File: config.mk
export PLATFORM = ihp-sg13g2
export DESIGN_NAME = lca_32
export DESIGN_NICKNAME = d
export VERILOG_FILES = /design/src/rtl/lca_32.sv
export SDC_FILE = /design/constraint.sdc
export NUM_CORES = 1
export LEC_CHECK = 0
export ABC_AREA = 1
export BUFFER_PORTS_ARGS = -buffer_cell sg13g2_buf_2
export CAP_MARGIN = 10
export CORE_MARGIN = 22
export CORE_UTILIZATION = 45
export CTS_BUF_LIST = sg13g2_buf_8 sg13g2_buf_16
export DETAILED_ROUTE_END_ITERATION = 12
export GPL_TIMING_DRIVEN = 0
export PLACE_DENSITY = 0.78
export SYNTH_ARGS = -nofsm -noshare
export SYNTH_HDL_FRONTEND = slang
export SYNTH_SLANG_ARGS = --single-unit
export TNS_END_PERCENT = 10
File: constraint.sdc
create_clock -name clk -period 3 [get_ports clk]
set_input_delay 0.6 -clock clk [delete_from_list [all_inputs] [get_ports clk]]
set_output_delay 0.6 -clock clk [all_outputs]
set_load 0.02 [all_outputs]
File: src/rtl/lca_32.sv
// ----------------------------------------------------------------------------
// lca_32 -- registered 32-bit two-level carry-lookahead adder.
//
// Computes {C2, F} = A + B + C0 (modulo 2^32 with carry-out) and captures the
// result in output registers on every rising clock edge (latency 1, one
// operand set accepted per cycle).
//
// Carry structure:
//   - 8 four-bit cells, each producing group generate/propagate (G, P) and
//     fully expanded internal carries from its cell carry-in.
//   - 2 sixteen-bit lookahead units, each taking 4 cells' G/P plus the group
//     carry-in and producing the cell carry-ins, G16 and P16.
//   - A top-level lookahead across the two halves producing C1 (carry into
//     bit 16, internal) and the carry-out.
// No carry ripples across more than one bit; every carry is a lookahead term.
//
// Ports:
//   clk  in   1   system clock, rising edge
//   rst  in   1   synchronous active-high reset (F=0, C2=0)
//   A    in   32  addend
//   B    in   32  addend
//   C0   in   1   carry-in to bit 0
//   F    out  32  registered sum
//   C2   out  1   registered carry-out of bit 31
// ----------------------------------------------------------------------------
module lca_32 (
    input  logic        clk,
    input  logic        rst,
    input  logic [31:0] A,
    input  logic [31:0] B,
    input  logic        C0,
    output logic [31:0] F,
    output logic        C2
);

    // Carries into positions 0..3 of a 4-wide lookahead block, fully expanded
    // from the block carry-in. Used both for bit carries inside a cell and for
    // cell carries inside a 16-bit group.
    function automatic logic [3:0] la_carry(input logic [3:0] g,
                                            input logic [3:0] p,
                                            input logic       ci);
        logic [3:0] c;
        c[0] = ci;
        c[1] = g[0] | (p[0] & ci);
        c[2] = g[1] | (p[1] & g[0]) | (p[1] & p[0] & ci);
        c[3] = g[2] | (p[2] & g[1]) | (p[2] & p[1] & g[0])
             | (p[2] & p[1] & p[0] & ci);
        return c;
    endfunction

    // Block generate (bit 1) and propagate (bit 0) of a 4-wide block.
    function automatic logic [1:0] la_gp(input logic [3:0] g,
                                         input logic [3:0] p);
        logic gg;
        logic pp;
        gg = g[3] | (p[3] & g[2]) | (p[3] & p[2] & g[1])
           | (p[3] & p[2] & p[1] & g[0]);
        pp = &p;
        return {gg, pp};
    endfunction

    logic [31:0] g_bit;
    logic [31:0] p_bit;
    logic [31:0] c_bit;
    logic [7:0]  cell_g;
    logic [7:0]  cell_p;
    logic [7:0]  cell_cin;
    logic [1:0]  gp16_lo;
    logic [1:0]  gp16_hi;
    logic        c1;
    logic        cout;

    logic [31:0] f_d;
    logic [31:0] f_q;
    logic        c2_d;
    logic        c2_q;

    assign g_bit = A & B;
    assign p_bit = A ^ B;

    // Level 1: per-cell group generate/propagate, independent of carry-in.
    for (genvar k = 0; k < 8; k++) begin : g_cell_gp
        assign {cell_g[k], cell_p[k]} = la_gp(g_bit[4*k +: 4], p_bit[4*k +: 4]);
    end

    // Level 2: 16-bit group G/P from the four cells of each half.
    assign gp16_lo = la_gp(cell_g[3:0], cell_p[3:0]);
    assign gp16_hi = la_gp(cell_g[7:4], cell_p[7:4]);

    // Top level: carries across the two halves, both taken straight from C0.
    assign c1   = gp16_lo[1] | (gp16_lo[0] & C0);
    assign cout = gp16_hi[1] | (gp16_hi[0] & gp16_lo[1])
                | (gp16_hi[0] & gp16_lo[0] & C0);

    // Level 2: cell carry-ins within each half.
    assign cell_cin[3:0] = la_carry(cell_g[3:0], cell_p[3:0], C0);
    assign cell_cin[7:4] = la_carry(cell_g[7:4], cell_p[7:4], c1);

    // Level 1: bit carries inside each cell from its cell carry-in.
    for (genvar k = 0; k < 8; k++) begin : g_cell_carry
        assign c_bit[4*k +: 4] = la_carry(g_bit[4*k +: 4], p_bit[4*k +: 4],
                                          cell_cin[k]);
    end

    assign f_d  = p_bit ^ c_bit;
    assign c2_d = cout;

    // Output register stage; reset overrides the incoming operands.
    always_ff @(posedge clk) begin
        if (rst) begin
            f_q  <= 32'h0000_0000;
            c2_q <= 1'b0;
        end else begin
            f_q  <= f_d;
            c2_q <= c2_d;
        end
    end

    assign F  = f_q;
    assign C2 = c2_q;

endmodule

# Word level (Yosys, flattened, before mapping)
# Index checks and enable logic that the tools add are counted.
[word_totals] mem_count=0 latchBits=0 ff_bits=33 mem_bits_ro=0 output_inout_bits=33 ramBits=0 inputBits=67 elab_cells=252
[op_classes] mul=0 eq_ne=0 shifts=0 reduce_logical=10 n_div=0 addsub=0 n_lt_le_gt_ge=0 mux=0 bitwise_logic=240
[op_table] op="$and A1 B1 Y1" count=144
[op_table] op="$or A1 B1 Y1" count=93
[op_table] op="$xor A32 B32 Y32" count=2
[op_table] op="$and A32 B32 Y32" count=1
[op_table] op="$reduce_and A16 Y1" count=2
[op_table] op="$reduce_and A4 Y1" count=8

# Logic depth before layout (Yosys ltp)
# Gate-level depths: netlist of the first run.
[logic_depth] word_depth=15 mapped_depth=39 ltp_nobuf=39

# Least setup slack after synthesis of the first run
# No wires, ideal clock.
[synth_path] path_type="input port to flip-flop" start="in C0" end="reg f_q[31], in the netlist F[31]" arrival_ps=2833 slack_ps=47 n_path_buf=0 stages=39 path_cell_list="inv_1 > o21ai_1 > nand2_2 > nand2_2 > nand2_2 > nand3_1 > nand3_1 > nand2_2 > nand2_2 > nand2_2 > nand2_2 > nand3_1 > nand3_1 > nand2_2 > nand2_2 > nand2_2 > nand2_2 > nand3_1 > [3 not listed] > nand2_2 > nand2_2 > nand2_2 > nand4_1 > nand2_1 > nand3_1 > nand3_1 > nand3_1 > nand2_2 > nand2_2 > nand2_2 > nand2_2 > nand2_2 > nand2_2 > nand2_2 > nand2_2 > nand2b_2 > nor2b_2"
[synth_lines] element="start, declared" line="31" source="input logic C0,"
[synth_lines] element="end signal, assigned" line="111" source="f_q <= 32'h0000_0000;"
[synth_lines] element="end signal, assigned" line="114" source="f_q <= f_d;"
[synth_lines] element="end, declared" line="74" source="logic [31:0] f_q;"

# Worst setup path in the final report of the first run
[layout_path] start="in B[0]" end="reg f_q[13], in the netlist F[13]"
[layout_via] elab_chain_cells=9 word_cells_on_any_way=13 cone_classes="bitwise: 12; reduce/logical: 1"
[layout_lines] element="start, declared" line="30" source="input logic [31:0] B,"
[layout_lines] element="$and A32 B32 Y32" line="78" source="assign g_bit = A & B;"
[layout_lines] element="$and A1 B1 Y1" line="57" source="| (p[3] & p[2] & p[1] & g[0]);"
[layout_lines] element="$or A1 B1 Y1" line="57"
[layout_lines] element="$and A1 B1 Y1" line="46" source="c[3] = g[2] | (p[2] & g[1]) | (p[2] & p[1] & g[0])"
[layout_lines] element="$or A1 B1 Y1" line="46"
[layout_lines] element="$or A1 B1 Y1 (*)" line="47" source="| (p[2] & p[1] & p[0] & ci);"
[layout_lines] element="$and A1 B1 Y1 (*)" line="44" source="c[1] = g[0] | (p[0] & ci);"
[layout_lines] element="$or A1 B1 Y1 (*)" line="44"
[layout_lines] element="$xor A32 B32 Y32 (*)" line="105" source="assign f_d = p_bit ^ c_bit;"
# Mark *: on every way between the ends. The rest lies on a longest branch, timed or not.
# A chain may end at the register's enable or synchronous reset.

==> metrics, run 1 <==
status=finished, violations left; failing checks=setup timing; initial core utilization=46.1%; Clk pwr share=26.5%; critical path endpoint category=flop; Fmax achieved=288 MHz; Final Util=74.3%; Crit path arrival time=3.51 ns; die area=0.0187 mm²; Worst Path Max Fanout=3; switching part of the total power=23.4%; via/cell ratio=4.86; Tcrit/Tclk final=116%; number of global-route vias before repair=2,255; cell area after synthesis=0.00386 mm²; final setup fails=15; Avg Cell Area, Syn=13.3 µm²; top post-synthesis cells by area=dfrbpq_1 42%, nand2_1 11%, xor2_1 8.3%; # IOs=100; slew of the pin with the lowest slew margin=0.219 ns; Port-buffer cells=99; drt wl/cell=20.4 µm; fin. max-slew vios=0; Slew Limit Headroom=91.3%; unrepaired setup endpoints after global routing=true; Crit path top cell by count=buf_1; via count=2,694; fillers=398; die width=137 µm; Die Y=137 µm; initial antenna violation count=0; post-synth top area share=41.9%; antenna diode count=0; drt initial violations=244; Worst Hold Class=in2reg; sequential power share=48.8%; crit path buf inv count=19; power consumption=1.35 mW; Final ANT Viol Nets=0; Cell Pwr Density=218 mW/mm²; Post-CTS Hold Fix Bufs=0; leak pwr=180 nW; Root Buffer=buf_8; worst hold start=C0; register bit total from synthesis=33; Startpoint Class=primary input; cell taking the most area after synthesis=dfrbpq_1; Num CTS Buffers=9; CP peak stage delay=0.13 ns; TritonCTS clock tree=done; max-fanout violation count=0; CTS Buffer Depth=2; largest net degree at the start of global routing=9; Final HPWL DP=7.17 mm; Hold Crit Depth=2; Clock transition at path regs=0.03 ns; CORE AREA=0.00836 mm²; yosys warns=1; setup ws final=-0.469 ns; Psw=0.316 mW; grt total ovfl=0; Setup Total Neg Slack=-3.43 ns; Routability Congestion=0.537; Final min period=3.47 ns; share of layout cells above drive strength 1=27.3%; Post-Syn Instances=290; sequential fraction of the synthesis area=41.9%; WHS=0.581 ns; drt pass-1 iters=4; Final Hold Viols=0; Max Cap Viol=0; H-tree levels=3; Tapcell Cnt=0; Worst EP required=3.04 ns; P&R area growth vs syn=61.1%; Hold Path End=F[0]; CP top delay family=buffers and inverters; first-pass GRT wire length=13.8 mm; row count=24; DR DRC count=0; CP max-delay cell=o21ai_1; WS Path Type=in2reg; Final Net Count=616; Pint=1.03 mW; worst IR drop on VDD=5.18 mV; Routed WL=11.3 mm; clock sinks=33; Netlist cell types=20; combinational share of power=24.8%; Overall Global Routing Usage=6.92%
[routing by layer]
layer	wire, µm	share of wire (%)	GRT usage, %	vias to the layer above
Metal5	0	0	0	-
Metal4	910	8.1	0	0
Metal3	4040	36	9.83	112
Metal2	6350	56	19.0	1155
Metal1	-	-	-	1427
[cells in the mapped netlist (all sizes together)]
cell,instances
nand2,83
dfrbpq,33
inv,31
nor2,29
a21oi,22
xor2,22
o21ai,21
nor2b,20
nand3,11
nor3,5
and2,3
buf,3
or2,3
a221oi,1
nand2b,1
nand4,1
tiehi,1
[timing repair]
item / in CTS / in global routing
resized for setup: 3 / 16
endpoints found under the setup margin: 8 / 14
pin swaps: 1 / 4
setup buffers: 26 / 90
[cells by family (layout without fill, tap and decap cells)]
group           count (synthesis)  count (layout)  share of synthesized area, %
flops                          33              33                          41.9
other cells                     1              33                         0.188
compound gates                 44              44                          10.5
xor+xnor                       22              22                          8.28
buf+inv                        34             266                          4.94
simple gates                  156             156                          34.2
[worst max path at each step]
stage | start | end | cells after the start | slack [ns]
after floorplan | C0 | F[31] | 39 | 0.05
after global placement | C0 | F[31] | 40 | -0.32
after detailed placement | A[0] | F[31] | 40 | -0.39
after CTS | A[0] | F[31] | 40 | -0.15
after global routing | B[0] | F[9] | 42 | -0.71
final | B[0] | F[13] | 41 | -0.47
[cell usage in the layout, fill, tap and decap left out, types with 2 or more instances in the layout]
cell type	Yosys	final
buf_1	3	117
buf_2	0	99
nand2_1	58	56
inv_1	31	37
dfrbpq_1	33	33
tiehi	1	33
nand2_2	25	27
nor2_1	28	27
xor2_1	22	22
o21ai_1	21	21
nor2b_1	19	18
a21oi_1	22	18
nand3_1	11	11
buf_8	0	11
a21oi_2	0	4
or2_1	3	3
nor3_1	5	3
nor2_2	1	2
and2_1	3	2
nor3_2	0	2
nor2b_2	1	2
[power groups by stage]
stage          Combinational (mW)  Clock, mW  Sequential [mW]
3_5_place_dp                0.243          0            0.663
6_report                    0.334      0.358            0.659
2_1_floorplan               0.120          0            0.691
5_1_grt                     0.366      0.387            0.661
3_3_place_gp                0.237          0            0.662
4_1_cts                     0.259      0.365            0.659
[sequential cells by signal, summed over array words and instances, names as in the netlist]
register and count:
F 32, C2 1
[per-stage QoR]
step / instance area (µm²) / setup slack, ns / std cells
2_1_floorplan: 4090 / 0.0470 / 322
3_3_place_gp: 4990 / -0.321 / 421
3_5_place_dp: 5010 / -0.393 / 424
4_1_cts: 5460 / -0.154 / 466
5_1_grt: 6210 / -0.708 / 554
6_report: 6210 / -0.469 / 554
[cell type report]
cell class / count / area [µm²] / share of cell area, %
Clock buffer: 9 / 212 / 3.42
Buffer: 3 / 21.8 / 0.351
Timing Repair Buffer: 216 / 1820 / 29.3
Inverter: 31 / 171 / 2.75
Multi-Input combinational cell: 222 / 2090 / 33.7
Clock inverter: 7 / 38.1 / 0.613
Tie cell: 33 / 240 / 3.86
Sequential cell: 33 / 1620 / 26.0
No activity file was read; power rests on OpenSTA's default activity.
==> run 2, diff against run 1 <==
--- a/config.mk
+++ b/config.mk
@@ -5,11 +5,10 @@
 export SDC_FILE = /design/constraint.sdc
 export NUM_CORES = 1
 export LEC_CHECK = 0
-export ABC_AREA = 1
 export BUFFER_PORTS_ARGS = -buffer_cell sg13g2_buf_2
 export CAP_MARGIN = 10
 export CORE_MARGIN = 22
-export CORE_UTILIZATION = 45
+export CORE_UTILIZATION = 47
 export CTS_BUF_LIST = sg13g2_buf_8 sg13g2_buf_16
 export DETAILED_ROUTE_END_ITERATION = 12
 export GPL_TIMING_DRIVEN = 0
==> metrics, run 2 <==
status=complete, no violations; Final HPWL DP=8.67 mm (+21%); CP top delay family=compound AO/OA/AOI/OAI gates; first-pass GRT wire length=15.5 mm (+13%); via/cell ratio=5.26 (+8.2%); CP peak stage delay=0.30 ns (+0.17 ns); Worst Hold Class=in2reg; Setup Total Neg Slack=0 ns (+3.43 ns); Final Hold Viols=0 (unchanged); sequential fraction of the synthesis area=35.7% (-6.2 points); cell taking the most area after synthesis=dfrbpq_1; Routability Congestion=0.542 (+1.1%); largest net degree at the start of global routing=9 (unchanged); Routed WL=10.2 mm (-9.3%); Worst EP required=3.05 ns (about the same); top post-synthesis cells by area=dfrbpq_1 36%, xnor2_1 13%, nor2_1 7.7%; Clock transition at path regs=0.03 ns (about the same); # IOs=100 (unchanged); Post-Layout Inst Area=0.00595 mm² (-4.2%); Clk pwr share=27.0% (+0.5 points); critical path endpoint category=flop; Psw=0.317 mW (+0.30%); CP Depth=14 (-66%); register bit total from synthesis=33 (unchanged); TritonCTS clock tree=done; switching part of the total power=23.5% (+0.15 points); antenna diode count=0 (unchanged); Post-Syn Instances=324 (+12%); share of layout cells above drive strength 1=22.9% (-4.4 points); Cell Pwr Density=226 mW/mm² (+4.0%); Final min period=2.63 ns (-0.839 ns); worst IR drop on VDD=1.69 mV (-67%); yosys warns=1 (unchanged); Synth top cells by count=48 x nor2_1, 41 x xnor2_1, 33 x dfrbpq_1; Startpoint Class=primary input; GRT Metal4 Usage=0.282% (+0.28 points); final setup fails=0 (-15); Max Cap Viol=0 (unchanged); fin. max-slew vios=0 (unchanged); Tcrit/Tclk final=87.7% (-28 points); max-fanout violation count=0 (unchanged); Pint=1.03 mW (-0.52%); Crit path arrival time=2.68 ns (-0.83 ns); CP max-delay cell=a221oi_1; unrepaired setup endpoints after global routing=false; commonest non-fill, non-tap cell in the layout=buf_2; Final Net Count=539 (-13%); most heavily used metal layer in global routing=Metal2; via count=2,509 (-6.9%); max FFs per register=32 (unchanged); P&R area growth vs syn=31.5%; row count=25 (+4.2%); Netlist cell types=26 (+30%); Inst Count DP=458 (+8.0%); Overall Global Routing Usage=7.07% (+0.15 points); Final ANT Viol Nets=0 (unchanged); DR DRC count=0 (unchanged); WHS=0.606 ns (+0.0249 ns); Top FF cell, synth=dfrbpq_1; WS Path Type=in2reg; Metal2 GRT Util=20.0% (+0.94 points); most frequent cells in the layout=99 x buf_2, 48 x nor2_1, 41 x xnor2_1, 33 x dfrbpq_1, 33 x tiehi; cell area after synthesis=0.00453 mm² (+17%); Slew Limit Headroom=88.1% (-3.2 points); Fmax achieved=380 MHz (+32%); area of placed instances=0.00568 mm² (+13%); drt initial violations=125 (-49%); Root Buffer=buf_8; crit path buf inv count=2 (-17); combinational share of power=22.9% (-1.9 points); grt total ovfl=0 (unchanged); Critical Path Sink=C2; crit path cell chain=buf_2 -> o21ai_1 -> nand2_1 -> a221oi_1 -> buf_2 -> o21ai_1 -> a221oi_1 -> o21ai_1 -> and4_1 -> a221oi_1 -> o21ai_1 -> o21ai_1 -> a21o_1 -> o21ai_1; Avg Cell Area, Syn=14.0 µm² (+5.1%); H-tree levels=3 (unchanged); drt pass-1 iters=4 (unchanged); Worst Path Max Fanout=5 (+2); clock sinks=33 (unchanged); Crit path top cell by count=o21ai_1; Metal3 GRT Util=9.42% (-0.40 points); CTS Buffer Depth=2 (unchanged); Die Y=142 µm (+4.1%); die width=142 µm (+4.1%); die area=0.0202 mm² (+8.3%); leak pwr=238 nW (+32%); number of global-route vias before repair=2,523 (+12%); slew of the pin with the lowest slew margin=0.298 ns (+0.0790 ns); Setup crit start=B[0]; Layout Cells excl Fill=477 (-14%); Port-buffer cells=98 (-1.0%); CORE AREA=0.00925 mm² (+11%); initial antenna violation count=0 (unchanged); drt wl/cell=21.5 µm (+5.4%); Num CTS Buffers=9 (unchanged); sequential power share=50.1% (+1.3 points); post-synth top area share=35.7% (-6.2 points); initial core utilization=48.9% (+2.8 points); top-count cell post-synth=nor2_1; Tapcell Cnt=0 (unchanged)
## run 2: changes by cell type in the layout (fill, tap and decap cells not counted), moves of 15 or more
cell,delta
buf_1,-107
xnor2_1,+41
nand2_1,-32
nand2_2,-27
nor2_1,+21
inv_1,-15
## run 2: worst min-delay path by stage
stage                from  endpoint  slack, ns  depth (start not counted)
finish                rst        C2       0.61                          2
global route          rst        C2       0.60                          2
CTS                   rst        C2       0.60                          2
detailed placement    rst        C2       0.79                          2
global placement    A[31]        C2       0.80                          3
floorplan           A[31]        C2       0.71                          2
## run 2: cell type report
| class | count | area, µm² |
|---|---|---|
| clock buffers | 9 | 212 |
| tie cells | 33 | 240 |
| clock inverters | 7 | 38.1 |
| plain buffers | 4 | 29.0 |
| fillers | 506 | 3300 |
| multi-input cells | 271 | 2790 |
| repair buffers | 105 | 942 |
| inverters | 15 | 81.6 |
| flip-flops and latches | 33 | 1620 |
## run 2: timing repair
item / 4_1_cts / 5_1_grt
setup endpoints to repair: 0 / 4
setup buffers: 0 / 3
hold buffers: 0 / 0
gates resized for setup: 0 / 0
## run 2: power groups by stage
stage / combinational (mW) / sequential [mW] / clock [mW]
detailed placement: 0.308 / 0.679 / 0
global route: 0.343 / 0.677 / 0.392
global placement: 0.298 / 0.678 / 0
floorplan: 0.152 / 0.713 / 0
CTS: 0.310 / 0.675 / 0.374
finish: 0.309 / 0.675 / 0.363
## run 2: cells by family after synthesis
kind of cell / after synthesis / synth area share (%)
other: 1 / 0.160
AOI/OAI and AO/OA: 75 / 16.7
buffers and inverters: 19 / 2.44
xor gates and xnor gates: 55 / 17.6
and+or+nand+nor: 141 / 27.3
DFF: 33 / 35.7
## run 2: metrics by stage
stage	worst slack, ns	utilization [%]	total power, mW
finish	0.370	64.3	1.35
floorplan	0.541	-	0.865
detailed placement	-0.0565	61.4	0.988
CTS	0.128	64.1	1.36
global route	0.113	64.3	1.41
global placement	0.0504	61.0	0.976
## run 2: layer usage
metal   part of all wire [%]  vias up  wire (µm)
Metal5                     0        -          0
Metal1                     -     1396          -
Metal3                    38       40       3880
Metal4                   2.2        0        225
Metal2                    60     1073       6140
==> run 3, diff against run 2 <==
--- a/config.mk
+++ b/config.mk
@@ -13,6 +13,7 @@
 export DETAILED_ROUTE_END_ITERATION = 12
 export GPL_TIMING_DRIVEN = 0
 export PLACE_DENSITY = 0.78
+export REMOVE_ABC_BUFFERS = 1
 export SYNTH_ARGS = -nofsm -noshare
 export SYNTH_HDL_FRONTEND = slang
 export SYNTH_SLANG_ARGS = --single-unit
==> metrics, run 3 (synthesis results as in run 2) <==
status=complete, no violations; Routed WL=10.3 mm (+0.27%); CORE AREA=0.00925 mm² (unchanged); Die Y=142 µm (unchanged); Post-CTS Hold Fix Bufs=0 (unchanged); Layout Cells excl Fill=475 (-0.42%); H-tree levels=3 (unchanged); Fmax achieved=383 MHz (+0.66%); Final Hold Viols=0 (unchanged); Slew Limit Headroom=88.5% (+0.42 points); Final Net Count=537 (-0.37%); Tcrit/Tclk final=87.1% (-0.58 points); leak pwr=239 nW (+0.44%); Final ANT Viol Nets=0 (unchanged); worst IR drop on VDD=1.87 mV (+10%); largest net degree at the start of global routing=9 (unchanged); Crit path top cell by count=o21ai_1; Cell Pwr Density=227 mW/mm² (+0.25%); die area=0.0202 mm² (unchanged); TritonCTS clock tree=done; antenna diode count=0 (unchanged); Worst Path Max Fanout=5 (unchanged); Routability Congestion=0.531 (-2.1%); row count=25 (unchanged); critical path endpoint category=flop; slew of the pin with the lowest slew margin=0.287 ns (-0.0106 ns); via/cell ratio=5.27 (+0.14%); Max Cap Viol=0 (unchanged); Worst EP required=3.05 ns (about the same); first-pass GRT wire length=15.6 mm (+0.42%); drt initial violations=103 (-18%); Num CTS Buffers=9 (unchanged); CP max-delay cell=a221oi_1; Post-CTS Repair Setup Buffers=0 (unchanged); Port-buffer cells=99 (+1.0%); WHS=0.631 ns (+0.0255 ns); Worst Hold Class=in2reg; max-fanout violation count=0 (unchanged); initial antenna violation count=0 (unchanged); share of layout cells above drive strength 1=23.2% (+0.31 points); Inst Count DP=457 (-0.22%); setup ws final=0.387 ns (+0.0173 ns); # IOs=100 (unchanged); fillers=515 (+1.8%); initial core utilization=48.9% (unchanged); register area=0.00162 mm² (unchanged); crit path buf inv count=2 (unchanged); Root Buffer=buf_8; WS Path Type=in2reg; CP top delay family=compound AO/OA/AOI/OAI gates; Final min period=2.61 ns (-0.0173 ns); commonest non-fill, non-tap cell in the layout=buf_2; final setup fails=0 (unchanged); Crit path arrival time=2.66 ns (-0.02 ns); Overall Global Routing Usage=7.05% (-0.020 points); P&R area growth vs syn=31.2%; Tapcell Cnt=0 (unchanged); CTS Buffer Depth=2 (unchanged); Startpoint Class=primary input; crit path cell chain=buf_2 -> o21ai_1 -> nand2_1 -> a221oi_1 -> buf_2 -> o21ai_1 -> a221oi_1 -> o21ai_1 -> and4_1 -> a221oi_1 -> o21ai_1 -> o21ai_1 -> and3_1 -> nor3_2; number of global-route vias before repair=2,507 (-0.63%); pre-CTS setup slack=0.0218 ns (+0.0783 ns); CP peak stage delay=0.30 ns (about the same); most frequent cells in the layout=100 x buf_2, 48 x nor2_1, 41 x xnor2_1, 33 x dfrbpq_1, 33 x tiehi; Final HPWL DP=8.65 mm (-0.20%); Final Util=64.2% (-0.14 points); DR DRC count=0 (unchanged); drt wl/cell=21.6 µm (+0.70%); drt pass-1 iters=4 (unchanged); die width=142 µm (unchanged); grt total ovfl=0 (unchanged); unrepaired setup endpoints after global routing=false; max FFs per register=32 (unchanged); multi-input logic area=0.00279 mm² (unchanged); Clock transition at path regs=0.03 ns (about the same); fin. max-slew vios=0 (unchanged); via count=2,502 (-0.28%); Setup Total Neg Slack=0 ns (unchanged); clock sinks=33 (unchanged); post-cts sizing count=0 (unchanged)
==> run 3: cell types whose count changed in the layout (fill, tap and decap cells not counted), sizes merged <==
cell	change
buf	-2
==> run 3: per-layer routing <==
layer | GRT usage [%] | wire [µm] | part of all wire (%)
Metal2 | 20.1 | 6130 | 60
Metal5 | 0 | 0 | 0
Metal4 | 0 | 230 | 2.2
Metal3 | 9.51 | 3910 | 38
==> run 3: final timing paths <==
| path | startpoint | end | cells after the start |
|---|---|---|---|
| worst max-delay path | B[0] | F[31] | 14 |
| worst min-delay path | A[31] | C2 | 3 |
==> run 3: through the flow <==
| step | cell area, µm² | power (mW) |
|---|---|---|
| final | 5940 | 1.35 |
| after global routing | 5940 | 1.41 |
| after CTS | 5920 | 1.36 |
| after detailed placement | 5670 | 0.987 |
| after global placement | 5630 | 0.974 |
| after floorplan | 4730 | 0.861 |
==> run 3: worst min-delay path, delay by kind of cell <==
family          cells  cell delay [ns]
simple gates        1             0.04
buf+inv             1             0.07
compound gates      1             0.05
==> run 3: layout make-up <==
class                           instances  share of cell area, %
Clock buffer                            9                   3.57
Clock inverter                          7                  0.642
Inverter                               15                   1.37
Multi-Input combinational cell        271                   47.0
Sequential cell                        33                   27.2
Tie cell                               33                   4.03
Timing Repair Buffer                  107                   16.1
==> run 3: report_power, final <==
group          internal, mW  switching [mW]  total [mW]
clock                 0.227           0.138       0.365
sequential            0.666         0.00801       0.675
combinational         0.136           0.172       0.308
